$ cat src/rtl/vmem_slot_sched_if.sv
// Port bundle between the video fetcher, the CPU and the DRAM-side scheduler.
// The master modport is the requester side; the slave modport is vmem_slot_sched.
interface vmem_slot_sched_if;
   logic        video_go;
   logic [1:0]  video_bw;
   logic [20:0] video_addr;
   logic        video_next;
   logic        video_strobe;

   logic        cpu_req;
   logic        cpu_rnw;
   logic [20:0] cpu_addr;
   logic        cpu_next;
   logic        cpu_strobe;

   logic [20:0] dram_addr;
   logic        dram_req;
   logic        dram_rnw;
   logic        dram_rfsh;
   logic [2:0]  slot;

   modport master (
      output video_go, video_bw, video_addr, cpu_req, cpu_rnw, cpu_addr,
      input  video_next, video_strobe, cpu_next, cpu_strobe,
      input  dram_addr, dram_req, dram_rnw, dram_rfsh, slot
   );

   modport slave (
      input  video_go, video_bw, video_addr, cpu_req, cpu_rnw, cpu_addr,
      output video_next, video_strobe, cpu_next, cpu_strobe,
      output dram_addr, dram_req, dram_rnw, dram_rfsh, slot
   );
endinterface

$ cat src/rtl/vmem_slot_sched.sv
// DRAM slot scheduler: 8-slot window arbitrating video, refresh and CPU cycles.
// Refresh generation is present only when VMEM_SCHED_RFSH_EN is defined.
module vmem_slot_sched #(
   parameter int unsigned RFSH_PERIOD  = 64,
   parameter int unsigned RFSH_MAXPEND = 3
) (
   input logic              clk,
   input logic              rst,
   input logic              cend,
   input logic              pre_cend,
   vmem_slot_sched_if.slave bus
);
   typedef enum logic [1:0] {GNT_IDLE, GNT_VIDEO, GNT_RFSH, GNT_CPU} gnt_e;

   logic [2:0]  slot_p1;
   logic [2:0]  slot_nxt;
   gnt_e        gnt_d;
   gnt_e        gnt_p0;
   logic        rfsh_due;
   logic        dram_req_p1;
   logic        dram_rnw_p1;
   logic [20:0] dram_addr_p1;
   logic        vtag_p1;
   logic        ctag_p1;

   function automatic logic slot_reserved(input logic [2:0] s, input logic [1:0] bw);
      case (bw)
         2'b00:   slot_reserved = (s == 3'd0);
         2'b01:   slot_reserved = (s[1:0] == 2'b00);
         2'b10:   slot_reserved = ~s[0];
         default: slot_reserved = 1'b1;
      endcase
   endfunction

   // Grant priority for the slot about to start; video ownership of a reserved
   // slot also keeps the CPU out of it.
   always_comb begin
      slot_nxt = slot_p1 + 3'd1;
      gnt_d    = GNT_IDLE;
      if (bus.video_go && slot_reserved(slot_nxt, bus.video_bw))
         gnt_d = GNT_VIDEO;
      else if (rfsh_due)
         gnt_d = GNT_RFSH;
      else if (bus.cpu_req)
         gnt_d = GNT_CPU;
   end

   // Stage 0: decision captured on pre_cend, consumed (and cleared) on cend
   always_ff @(posedge clk or posedge rst) begin
      if (rst)
         gnt_p0 <= GNT_IDLE;
      else if (pre_cend)
         gnt_p0 <= gnt_d;
      else if (cend)
         gnt_p0 <= GNT_IDLE;
   end

   // Stage 1: cycle started on cend, held until the next cend
   always_ff @(posedge clk or posedge rst) begin
      if (rst) begin
         slot_p1      <= 3'd0;
         dram_req_p1  <= 1'b0;
         dram_rnw_p1  <= 1'b0;
         dram_addr_p1 <= 21'd0;
         vtag_p1      <= 1'b0;
         ctag_p1      <= 1'b0;
      end else if (cend) begin
         slot_p1     <= slot_nxt;
         dram_req_p1 <= (gnt_p0 == GNT_VIDEO) || (gnt_p0 == GNT_CPU);
         vtag_p1     <= (gnt_p0 == GNT_VIDEO);
         ctag_p1     <= (gnt_p0 == GNT_CPU) && bus.cpu_rnw;
         case (gnt_p0)
            GNT_VIDEO: begin
               dram_addr_p1 <= bus.video_addr;
               dram_rnw_p1  <= 1'b1;
            end
            GNT_CPU: begin
               dram_addr_p1 <= bus.cpu_addr;
               dram_rnw_p1  <= bus.cpu_rnw;
            end
            default: ;
         endcase
      end
   end

   // Handshakes are combinational on cend so they cover exactly that clk;
   // strobes report the cycle that the same cend finishes.
   assign bus.video_next   = cend && (gnt_p0 == GNT_VIDEO);
   assign bus.cpu_next     = cend && (gnt_p0 == GNT_CPU);
   assign bus.video_strobe = cend && vtag_p1;
   assign bus.cpu_strobe   = cend && ctag_p1;
   assign bus.dram_req     = dram_req_p1;
   assign bus.dram_rnw     = dram_rnw_p1;
   assign bus.dram_addr    = dram_addr_p1;
   assign bus.slot         = slot_p1;

`ifdef VMEM_SCHED_RFSH_EN
   localparam logic [7:0] DIV_LAST = 8'(RFSH_PERIOD - 1);
   localparam logic [2:0] PEND_MAX = 3'(RFSH_MAXPEND);

   logic [7:0] div_q;
   logic [2:0] pend_q;
   logic       div_wrap;
   logic       rfsh_take;
   logic       dram_rfsh_p1;

   // A coincident request and grant cancel, leaving the backlog unchanged.
   function automatic logic [2:0] pend_sat(input logic [2:0] p, input logic inc,
                                           input logic dec);
      pend_sat = p;
      if (inc && !dec && (p < PEND_MAX))
         pend_sat = p + 3'd1;
      else if (dec && !inc && (p != 3'd0))
         pend_sat = p - 3'd1;
   endfunction

   assign div_wrap  = (div_q == DIV_LAST);
   assign rfsh_take = (gnt_p0 == GNT_RFSH);
   assign rfsh_due  = (pend_q != 3'd0);

   always_ff @(posedge clk or posedge rst) begin
      if (rst) begin
         div_q        <= 8'd0;
         pend_q       <= 3'd0;
         dram_rfsh_p1 <= 1'b0;
      end else if (cend) begin
         div_q        <= div_wrap ? 8'd0 : div_q + 8'd1;
         pend_q       <= pend_sat(pend_q, div_wrap, rfsh_take);
         dram_rfsh_p1 <= rfsh_take;
      end
   end

   assign bus.dram_rfsh = dram_rfsh_p1;
`else
   logic params_unused;
   assign params_unused = ^{RFSH_PERIOD, RFSH_MAXPEND};
   assign rfsh_due      = 1'b0;
   assign bus.dram_rfsh = 1'b0;
`endif

endmodule

$ cat src/flat_wrapper.sv
// flat-port wrapper written by rule: the top's interface ports become plain ports
module vmem_slot_sched_flat 
#(
   parameter int unsigned RFSH_PERIOD  = 64,
   parameter int unsigned RFSH_MAXPEND = 3
)
  (clk, rst, cend, pre_cend, bus_video_go, bus_video_bw, bus_video_addr, bus_cpu_req, bus_cpu_rnw, bus_cpu_addr, bus_video_next, bus_video_strobe, bus_cpu_next, bus_cpu_strobe, bus_dram_addr, bus_dram_req, bus_dram_rnw, bus_dram_rfsh, bus_slot);
  vmem_slot_sched_if bus_i ();
  input logic clk;
  input logic rst;
  input logic cend;
  input logic pre_cend;
  input wire logic [$bits(bus_i.video_go)-1:0] bus_video_go;
  input wire logic [$bits(bus_i.video_bw)-1:0] bus_video_bw;
  input wire logic [$bits(bus_i.video_addr)-1:0] bus_video_addr;
  input wire logic [$bits(bus_i.cpu_req)-1:0] bus_cpu_req;
  input wire logic [$bits(bus_i.cpu_rnw)-1:0] bus_cpu_rnw;
  input wire logic [$bits(bus_i.cpu_addr)-1:0] bus_cpu_addr;
  output wire logic [$bits(bus_i.video_next)-1:0] bus_video_next;
  output wire logic [$bits(bus_i.video_strobe)-1:0] bus_video_strobe;
  output wire logic [$bits(bus_i.cpu_next)-1:0] bus_cpu_next;
  output wire logic [$bits(bus_i.cpu_strobe)-1:0] bus_cpu_strobe;
  output wire logic [$bits(bus_i.dram_addr)-1:0] bus_dram_addr;
  output wire logic [$bits(bus_i.dram_req)-1:0] bus_dram_req;
  output wire logic [$bits(bus_i.dram_rnw)-1:0] bus_dram_rnw;
  output wire logic [$bits(bus_i.dram_rfsh)-1:0] bus_dram_rfsh;
  output wire logic [$bits(bus_i.slot)-1:0] bus_slot;
  assign bus_i.video_go = bus_video_go;
  assign bus_i.video_bw = bus_video_bw;
  assign bus_i.video_addr = bus_video_addr;
  assign bus_i.cpu_req = bus_cpu_req;
  assign bus_i.cpu_rnw = bus_cpu_rnw;
  assign bus_i.cpu_addr = bus_cpu_addr;
  assign bus_video_next = bus_i.video_next;
  assign bus_video_strobe = bus_i.video_strobe;
  assign bus_cpu_next = bus_i.cpu_next;
  assign bus_cpu_strobe = bus_i.cpu_strobe;
  assign bus_dram_addr = bus_i.dram_addr;
  assign bus_dram_req = bus_i.dram_req;
  assign bus_dram_rnw = bus_i.dram_rnw;
  assign bus_dram_rfsh = bus_i.dram_rfsh;
  assign bus_slot = bus_i.slot;
  vmem_slot_sched #(.RFSH_PERIOD(RFSH_PERIOD), .RFSH_MAXPEND(RFSH_MAXPEND)) u_core (.clk(clk), .rst(rst), .cend(cend), .pre_cend(pre_cend), .bus(bus_i));
endmodule
$ cat config.mk
export PLATFORM = ihp-sg13g2
export DESIGN_NAME = vmem_slot_sched_flat
export DESIGN_NICKNAME = d
export VERILOG_FILES = /design/src/rtl/vmem_slot_sched_if.sv /design/src/rtl/vmem_slot_sched.sv /design/src/flat_wrapper.sv
export SDC_FILE = /design/constraint.sdc
export NUM_CORES = 1
export LEC_CHECK = 0
export ABC_AREA = 1
export ABC_CLOCK_PERIOD_IN_PS = 1400
export BUFFER_PORTS_ARGS = -buffer_cell sg13g2_buf_4
export CAP_MARGIN = 20
export CORE_UTILIZATION = 35
export CTS_BUF_LIST = sg13g2_buf_8 sg13g2_buf_16
export CTS_CLUSTER_DIAMETER = 50
export DETAILED_ROUTE_END_ITERATION = 8
export SETUP_SLACK_MARGIN = 0.05
export SYNTH_ARGS = -nofsm -noshare
export SYNTH_HDL_FRONTEND = slang
export SYNTH_SLANG_ARGS = --single-unit
$ cat constraint.sdc
create_clock -name clk -period 1.4 [get_ports clk]
set_input_delay 0.07 -clock clk [delete_from_list [all_inputs] [get_ports clk]]
set_output_delay 0.07 -clock clk [all_outputs]
set_load 0.01 [all_outputs]
; ---- Yosys cells after proc, flatten, opt, wreduce, memory -nomap -nowiden
; Cells that the tools add are included.
[word_totals]
ff_bits = 30
elab_cells = 33
output_inout_bits = 31
[op_classes]
muxes = 7
n_eq_ne = 4
n_addsub = 1
bitwise = 1
n_reduce_logical = 13
[ops]
columns = op, n
row1 = 21-bit case mux with 2 select lines, 1
row2 = 2-bit 2-to-1 mux, 4
row3 = 1-bit logical AND, 6
row4 = 2-bit by 1-bit equality test with 1-bit output (second input constant), 2
row5 = 2-bit equality test (second input constant), 2
row6 = 2-bit logical NOT, 2
row7 = 2-bit nonzero test, 2
row8 = 3-bit by 1-bit adder with 3-bit output (second input constant), 1
row9 = 3-bit logical NOT, 1
row10 = 1-bit case mux with 3 select lines, 1
row11 = 1-bit case mux with 2 select lines, 1
row12 = 2-bit AND reduction, 1
row13 = 1-bit logical OR, 1
row14 = 1-bit NOT, 1

; ---- Longest topological paths before layout
; Gate-level depths: netlist of the first run.
[depth]
depth_word = 6
ltp_mapped = 7
mapped_depth_nobuf = 7

; ---- Least setup slack after synthesis of the first run
; Ideal clock, no wire load.
[synth_timing]
kind = reg-to-reg
startpoint = register u_core.gnt_p0[1]
endpoint = register u_core.dram_addr_p1[10] (netlist: u_core.bus.dram_addr[10])
period_less_slack_ns = 0.706
arrival_time_ns = 0.578
n_path_buf = 1
t_required_ns = 1.272
path_stages_with_launch = 6
setup_slack_ns = 0.694
path_cell_list = dfrbpq_1 > nand2_1 > inv_1 > buf_1 > nor2_1 > o21ai_1
[synth_via]
elab_chain_cells = 3
elab_cells_between_ends = 5
[synth_lines]
columns = item, line_no
row1 = start: declaration, vmem_slot_sched.sv:18  ; gnt_e gnt_p0;
row2 = start signal: assignment, vmem_slot_sched.sv:53  ; gnt_p0 <= gnt_d;
row3 = 2-bit equality test or 2-bit by 1-bit equality test with 1-bit output (tied branches), vmem_slot_sched.sv:72  ; case (gnt_p0)
row4 = 2-bit nonzero test (no source line), n/a
row5 = 2-bit AND reduction (no source line), n/a
row6 = end signal: assignment, vmem_slot_sched.sv:74  ; dram_addr_p1 <= bus.video_addr;
row7 = end signal: assignment, vmem_slot_sched.sv:78  ; dram_addr_p1 <= bus.cpu_addr;
row8 = end: declaration, vmem_slot_sched.sv:22  ; logic [20:0] dram_addr_p1;
; Several ways; a longest one is shown, not always the timed one.
; A chain may end at the register's enable or synchronous reset.

; ---- Final worst setup path of the first run
[layout_timing]
startpoint = register u_core.gnt_p0[1]
endpoint = register u_core.dram_addr_p1[12] (netlist: u_core.bus.dram_addr[12])
; The elaborated chain is that of the path after synthesis.

==> metrics.yaml, run 1 <==
global_routing:
  globalRoutemetal2Util: 0.170
  busiest_layer: "Metal2"
  grt_pass1_vias: 1513
  grt_usage: 0.0645
  grt_use_metal4: 0
  metal3_usage: 0.0963
  grt-ovfl-total: 0
  grt_pass1_wl_um: 10100
  grt_antenna_before_repair: 0
  grt_max_degree: 9
drt:
  routed_via_density: 5.09
  wl_metal4_um: 81
  postRouteAntennaNets: 0
  routed_wl_um: 6750
  drt_iter0_markers: 44
  wl_metal2_um: 3800
  dr_wl_metal3_um: 2860
  drc: 0
  drt_pass1_iterations: 4
  routed-via-count: 1365
  routedWlPerCell_um: 25.2
clock_tree:
  clk_path_buf_depth: 2
  worstSkewPairLatency_ns: 0.17
  cts.sinks: 30
  path_clk_slew_ns: 0.02
  cts_buffers: 9
  ctsRootBufferMaster: "buf_8"
  cts_setup_buffers: 0
  post_cts_resized: 0
  ctsHoldBuffers: 0
  cts_htree_levels: 3
  cts_tree: "built"
sta:
  tightest_slew_ns: 0.223
  fin_crit_ns: 1.02
  setup_viol: 0
  fin_skew_ns: 0.00307
  final_hold_viol_count: 0
  rsz0062_at_grt: "no"
  clock.fmax_mhz: 977
  slew_headroom: 0.911
  holdWs_ns: 0.0746
  min_period_over_period: 0.731
  finalWorstSetupSlack_ns: 0.376
  tns_ns: 0
  drv_slew: 0
  drv_fanout: 0
worst_setup_path:
  critPathKind: "flip-flop to flip-flop"
  cp-end-kind: "flip-flop"
  arrival_ns: 1.07
  path_common_cell: "buf_1"
  ff2ff_path_depth: 6
  cp_cell_sequence: "nand2_1, inv_1, buf_1, buf_1, nor2_1, o21ai_1"
  required_ns: 1.44
  cp-start-kind: "flip-flop"
  crit_fanout: 6
  cp_slowest_cell: "dfrbpq_1"
  crit_path_max_incr_delay_ns: 0.20
power_and_ir_drop:
  seq_power_share: 0.534
  p_comb_frac: 0.218
  total_leakage_power_nw: 229
  swShare: 0.213
  finalPower_mw: 2.93
  internal-power_mw: 2.30
  pwr-share-clk: 0.248
  switchingPower_uw: 624
  power_density_mw_per_mm2: 726
  peakVddDrop_mv: 4.99
synth:
  synth_fp_nets: 222
  yosysTopAreaCellShare: 0.554
  netlist_area_mm2: 0.00265
  ys_seq_area_frac: 0.554
  yosysTopAreaCell: "dfrbpq_1"
  syn_avg_cell_area_um2: 15.5
  synth_cell_type_count: 20
  ys.flop_type: "dfrbpq_1"
  yosys_warnings: 1
  ys_seq_elements: 30
  synth_cells: 171
  synth.area.top_cells: "dfrbpq_1 55%, o21ai_1 15%, nand2_1 9.6%"
min_path:
  hold_class: "primary input to flip-flop"
  hold_depth: 3
die:
  core_mm2: 0.00719
  die_w_um: 122
  die-area_mm2: 0.0149
  die-height_um: 122
  tapCellCount: 0
  start_util: 0.369
  pin_count: 82
  rows: 22
placed_design:
  dp_hpwl_um: 5450
  portBuffers: 80
  post-place-ws_ns: 0.374
  place.gp.congestion: 0.513
finish:
  area_delta_synth_final_pct: 51.9
  fillers: 411
  nets: 319
  antenna_cells: 0
  final_cell_mix: "80 x buf_4, 43 x o21ai_1, 35 x nand2_1, 30 x dfrbpq_1, 23 x nor2_1"
  final_common_cell: "buf_4"
  drive_gt1_frac: 0.351
status:
  status: "complete, no violations"
job:
  cap_violations: 0
final cells by class:
cell class | count | area, um^2 | share of cell area
Clock buffer | 9 | 212 | 0.0527
Clock inverter | 2 | 10.9 | 0.00270
Inverter | 15 | 87.1 | 0.0216
Multi-Input combinational cell | 115 | 962 | 0.239
Sequential cell | 30 | 1470 | 0.365
Tie cell | 1 | 7.26 | 0.00180
Timing Repair Buffer | 96 | 1280 | 0.318
logic make-up (layout without fill, tap and decap cells):
| kind of cell | after synthesis | in the layout | synth area share |
|---|---|---|---|
| xor gates and xnor gates | 2 | 2 | 0.0109 |
| AOI/OAI and AO/OA | 48 | 48 | 0.168 |
| other | 1 | 1 | 0.00274 |
| buffers and inverters | 25 | 122 | 0.0807 |
| and+or+nand+nor | 65 | 65 | 0.184 |
| DFF | 30 | 30 | 0.554 |
power by group through the flow:
stage          Sequential [mW]  Clock (mW)  Combinational (mW)
3_3_place_gp              1.57           0               0.639
2_1_floorplan             1.59           0               0.214
5_1_grt                   1.58       0.780               0.700
6_report                  1.56       0.726               0.637
4_1_cts                   1.57       0.733               0.649
3_5_place_dp              1.57           0               0.644
flip-flops by register name (all words and copies together) (netlist names):
register              count
u_core.bus.slot           3
u_core.bus.dram_addr     21
u_core.bus.dram_req       1
u_core.bus.dram_rnw       1
u_core.vtag_p1            1
u_core.ctag_p1            1
u_core.gnt_p0             2
synthesized netlist by cell type, types with 2 or more instances:
master	number
a21oi_1	2
nand2_1	35
o21ai_1	43
dfrbpq_1	30
nand3_1	2
inv_1	14
buf_8	3
nor2b_1	2
buf_1	4
a21o_1	2
buf_2	3
nor2_1	23
per-layer routing:
metal | vias up | share of wire
Metal5 | - | 0
Metal3 | 11 | 0.42
Metal2 | 587 | 0.56
Metal1 | 767 | -
Metal4 | 0 | 0.012
stage by stage:
| step | util | std cells | area, um^2 |
|---|---|---|---|
| after detailed placement | 0.530 | 257 | 3810 |
| final | 0.561 | 268 | 4030 |
| after floorplan | - | 171 | 2650 |
| after global placement | 0.530 | 257 | 3810 |
| after CTS | 0.561 | 268 | 4030 |
| after global routing | 0.561 | 268 | 4030 |
worst max-delay path, delay by kind of cell, from the launching register on:
kind                   cells  cell delay, ns
buffers and inverters      3            0.45
flip-flops                 1            0.20
AND/OR/NAND/NOR            2            0.17
AO/OA/AOI/OAI              1            0.09
worst paths after layout:
kind	slack [ns]	start	to
min in group asynchronous	0.19	rst	u_core.ctag_p1
worst max-delay path	0.38	u_core.gnt_p0[1]	u_core.bus.dram_addr[12]
worst min register to register	0.29	u_core.ctag_p1	u_core.ctag_p1
max in group asynchronous	0.74	rst	u_core.bus.dram_addr[14]
worst min-delay path	0.07	bus_cpu_rnw	u_core.ctag_p1
worst max register to register	0.38	u_core.gnt_p0[1]	u_core.bus.dram_addr[12]
(Power assumes the default switching activity.)
==> run 2: changes to the inputs <==
ABC_AREA = 0   (was 1)
ABC_CLOCK_PERIOD_IN_PS = 1030   (was 1400)
clock period = 1.03 ns   (was 1.4 ns; I/O delays follow)
==> metrics.yaml, run 2 <==
status:
  status: "complete, no violations"
global_routing:
  grt_pass1_wl_um: 9480  # -6.1%
  grt_pass1_vias: 1422  # -6.0%
  grt_max_degree: 9  # unchanged
  grt_antenna_before_repair: 0  # unchanged
  grt-ovfl-total: 0  # unchanged
  grt_usage: 0.0588  # -0.00567
drt:
  routed_via_density: 5.13  # +0.81%
  postRouteAntennaNets: 0  # unchanged
  drc: 0  # unchanged
  drt_pass1_iterations: 4  # unchanged
  routedWlPerCell_um: 23.7  # -6.0%
  routed-via-count: 1335  # -2.2%
  routed_wl_um: 6150  # -8.8%
  drt_iter0_markers: 39  # -11%
clock_tree:
  ctsHoldBuffers: 0  # unchanged
  worstSkewPairLatency_ns: 0.17  # about the same
  clk_path_buf_depth: 2  # unchanged
  cts.sinks: 30  # unchanged
  cts_buffers: 9  # unchanged
  ctsRootBufferMaster: "buf_8"
  post_cts_resized: 0  # unchanged
  cts_tree: "built"
  path_clk_slew_ns: 0.02  # about the same
  cts_setup_buffers: 0  # unchanged
  cts_htree_levels: 3  # unchanged
die:
  die_w_um: 123  # +0.66%
  die-height_um: 123  # +0.66%
  tapCellCount: 0  # unchanged
  rows: 22  # unchanged
  die-area_mm2: 0.0151  # +1.3%
  start_util: 0.372  # +0.00269
  pin_count: 82  # unchanged
  core_mm2: 0.00726  # +1.1%
finish:
  drive_gt1_frac: 0.365  # +0.0146
  fillers: 421  # +2.4%
  largest_reg_flops: 21  # unchanged
  final_common_cell: "buf_4"
  nets: 311  # -2.5%
  final_cell_mix: "80 x buf_4, 30 x dfrbpq_1, 26 x o21ai_1, 25 x nand2_1, 22 x nor2b_1"
  area_delta_synth_final_pct: 50.8
  antenna_cells: 0  # unchanged
power_and_ir_drop:
  peakVddDrop_mv: 4.97  # -0.44%
  total_leakage_power_nw: 233  # +1.8%
  power_density_mw_per_mm2: 1010  # +39%
job:
  cap_violations: 0  # unchanged
synth:
  yosysMostFrequentCell: "dfrbpq_1"
  yosys_warnings: 1  # unchanged
  synth_cells: 159  # -7.0%
  ys_seq_elements: 30  # unchanged
  synth_cell_type_count: 21  # +5.0%
  synth.area.top_cells: "dfrbpq_1 54%, o21ai_1 8.7%, nor2b_1 7.4%"
  ys_seq_area_frac: 0.544  # -0.0100
  ys.flop_type: "dfrbpq_1"
  yosysTopAreaCell: "dfrbpq_1"
  synth_fp_nets: 210  # -5.4%
  netlist_area_mm2: 0.00270  # +1.8%
  syn_avg_cell_area_um2: 17.0  # +9.5%
  synth.top_cells.by_count: "30 x dfrbpq_1, 26 x o21ai_1, 25 x nand2_1"
  yosysTopAreaCellShare: 0.544  # -0.0100
placed_design:
  place.gp.congestion: 0.558  # +8.9%
  dp_hpwl_um: 5180  # -4.9%
  portBuffers: 80  # unchanged
  post-place-ws_ns: 0.245  # -0.130 ns
sta:
  clock.fmax_mhz: 1180
  tightest_slew_ns: 0.179  # -0.0439 ns
  slew_headroom: 0.929  # +0.0175
  tns_ns: 0  # unchanged
  drv_fanout: 0  # unchanged
  min_period_over_period: 0.822
  setup_viol: 0  # unchanged
  finalWorstSetupSlack_ns: 0.184  # -0.193 ns
  fin_skew_ns: 0.00178  # -0.00129 ns
  fin_crit_ns: 0.846
  drv_slew: 0  # unchanged
  rsz0062_at_grt: "no"
  final_hold_viol_count: 0  # unchanged
worst_setup_path:
  cp-end-kind: "output pin"
  cp-start-kind: "flip-flop"
  ff2ff_path_depth: 4  # -2
  crit_fanout: 8  # +2
  arrival_ns: 0.79  # -0.28 ns
  required_ns: 0.98  # -0.46 ns
  critPathKind: "flip-flop to output pin"
min_path:
  hold_class: "primary input to flip-flop"
  hold_depth: 3  # unchanged
-- run 2: cell count changes after synthesis, moves of 4 or more --
cell     change
nand2_1     -10
nor2_1      -20
a21oi_1     +19
nor2b_1     +20
inv_1        -9
o21ai_1     -17
buf_8        +4
-- run 2: path summary, 6_finish.rpt --
kind	from	slack, ns	end
setup / recovery	u_core.gnt_p0[1]	0.18	bus_video_next
hold / removal	bus_cpu_rnw	0.07	u_core.ctag_p1
setup reg to reg	u_core.gnt_p0[0]	0.25	u_core.bus.dram_addr[9]
hold reg to reg	u_core.bus.dram_addr[18]	0.28	u_core.bus.dram_addr[18]
max in group asynchronous	rst	0.50	u_core.bus.dram_addr[11]
min in group asynchronous	rst	0.23	u_core.bus.slot[2]
-- run 2: kinds of logic after synthesis --
group / count (synthesis) / share of synthesized area
buf+inv: 17 / 0.0873
flops: 30 / 0.544
compound gates: 50 / 0.171
xor+xnor: 3 / 0.0161
other cells: 1 / 0.00269
simple gates: 58 / 0.179
-- run 2: layout make-up --
class / count / area [um^2] / share of cell area
Inverter: 5 / 27.2 / 0.00668
Sequential cell: 30 / 1470 / 0.361
Tie cell: 1 / 7.26 / 0.00178
Multi-Input combinational cell: 111 / 989 / 0.243
Clock inverter: 2 / 10.9 / 0.00267
Clock buffer: 9 / 212 / 0.0521
Timing Repair Buffer: 102 / 1360 / 0.333
-- run 2: stage by stage --
stage | area, um^2 | util | hold WS [ns] | cells | power [mW]
2_1_floorplan | 2700 | - | 0.160 | 159 | 2.58
3_3_place_gp | 3850 | 0.530 | 0.248 | 249 | 3.15
3_5_place_dp | 3850 | 0.530 | 0.243 | 249 | 3.17
4_1_cts | 4080 | 0.561 | 0.0655 | 260 | 4.17
5_1_grt | 4080 | 0.561 | 0.0639 | 260 | 4.33
6_report | 4080 | 0.561 | 0.0651 | 260 | 4.11
-- run 2: critical path: stages, from the launching register on --
cell	delay, ns
dfrbpq_1	0.20
buf_8	0.10
buf_1	0.13
nor2_1	0.09
buf_4	0.11
-- run 2: power breakdown --
| part | switching (mW) | internal (mW) |
|---|---|---|
| registers | 0.147 | 2.04 |
| logic | 0.383 | 0.558 |
| clock network | 0.337 | 0.645 |
-- run 2: routing by layer --
layer	part of all wire	vias to the layer above	wire, um	GRT usage
Metal1	-	754	-	-
Metal2	0.49	573	3040	0.134
Metal3	0.50	8	3080	0.104
Metal4	0.0052	0	32	0
Metal5	0	-	0	0
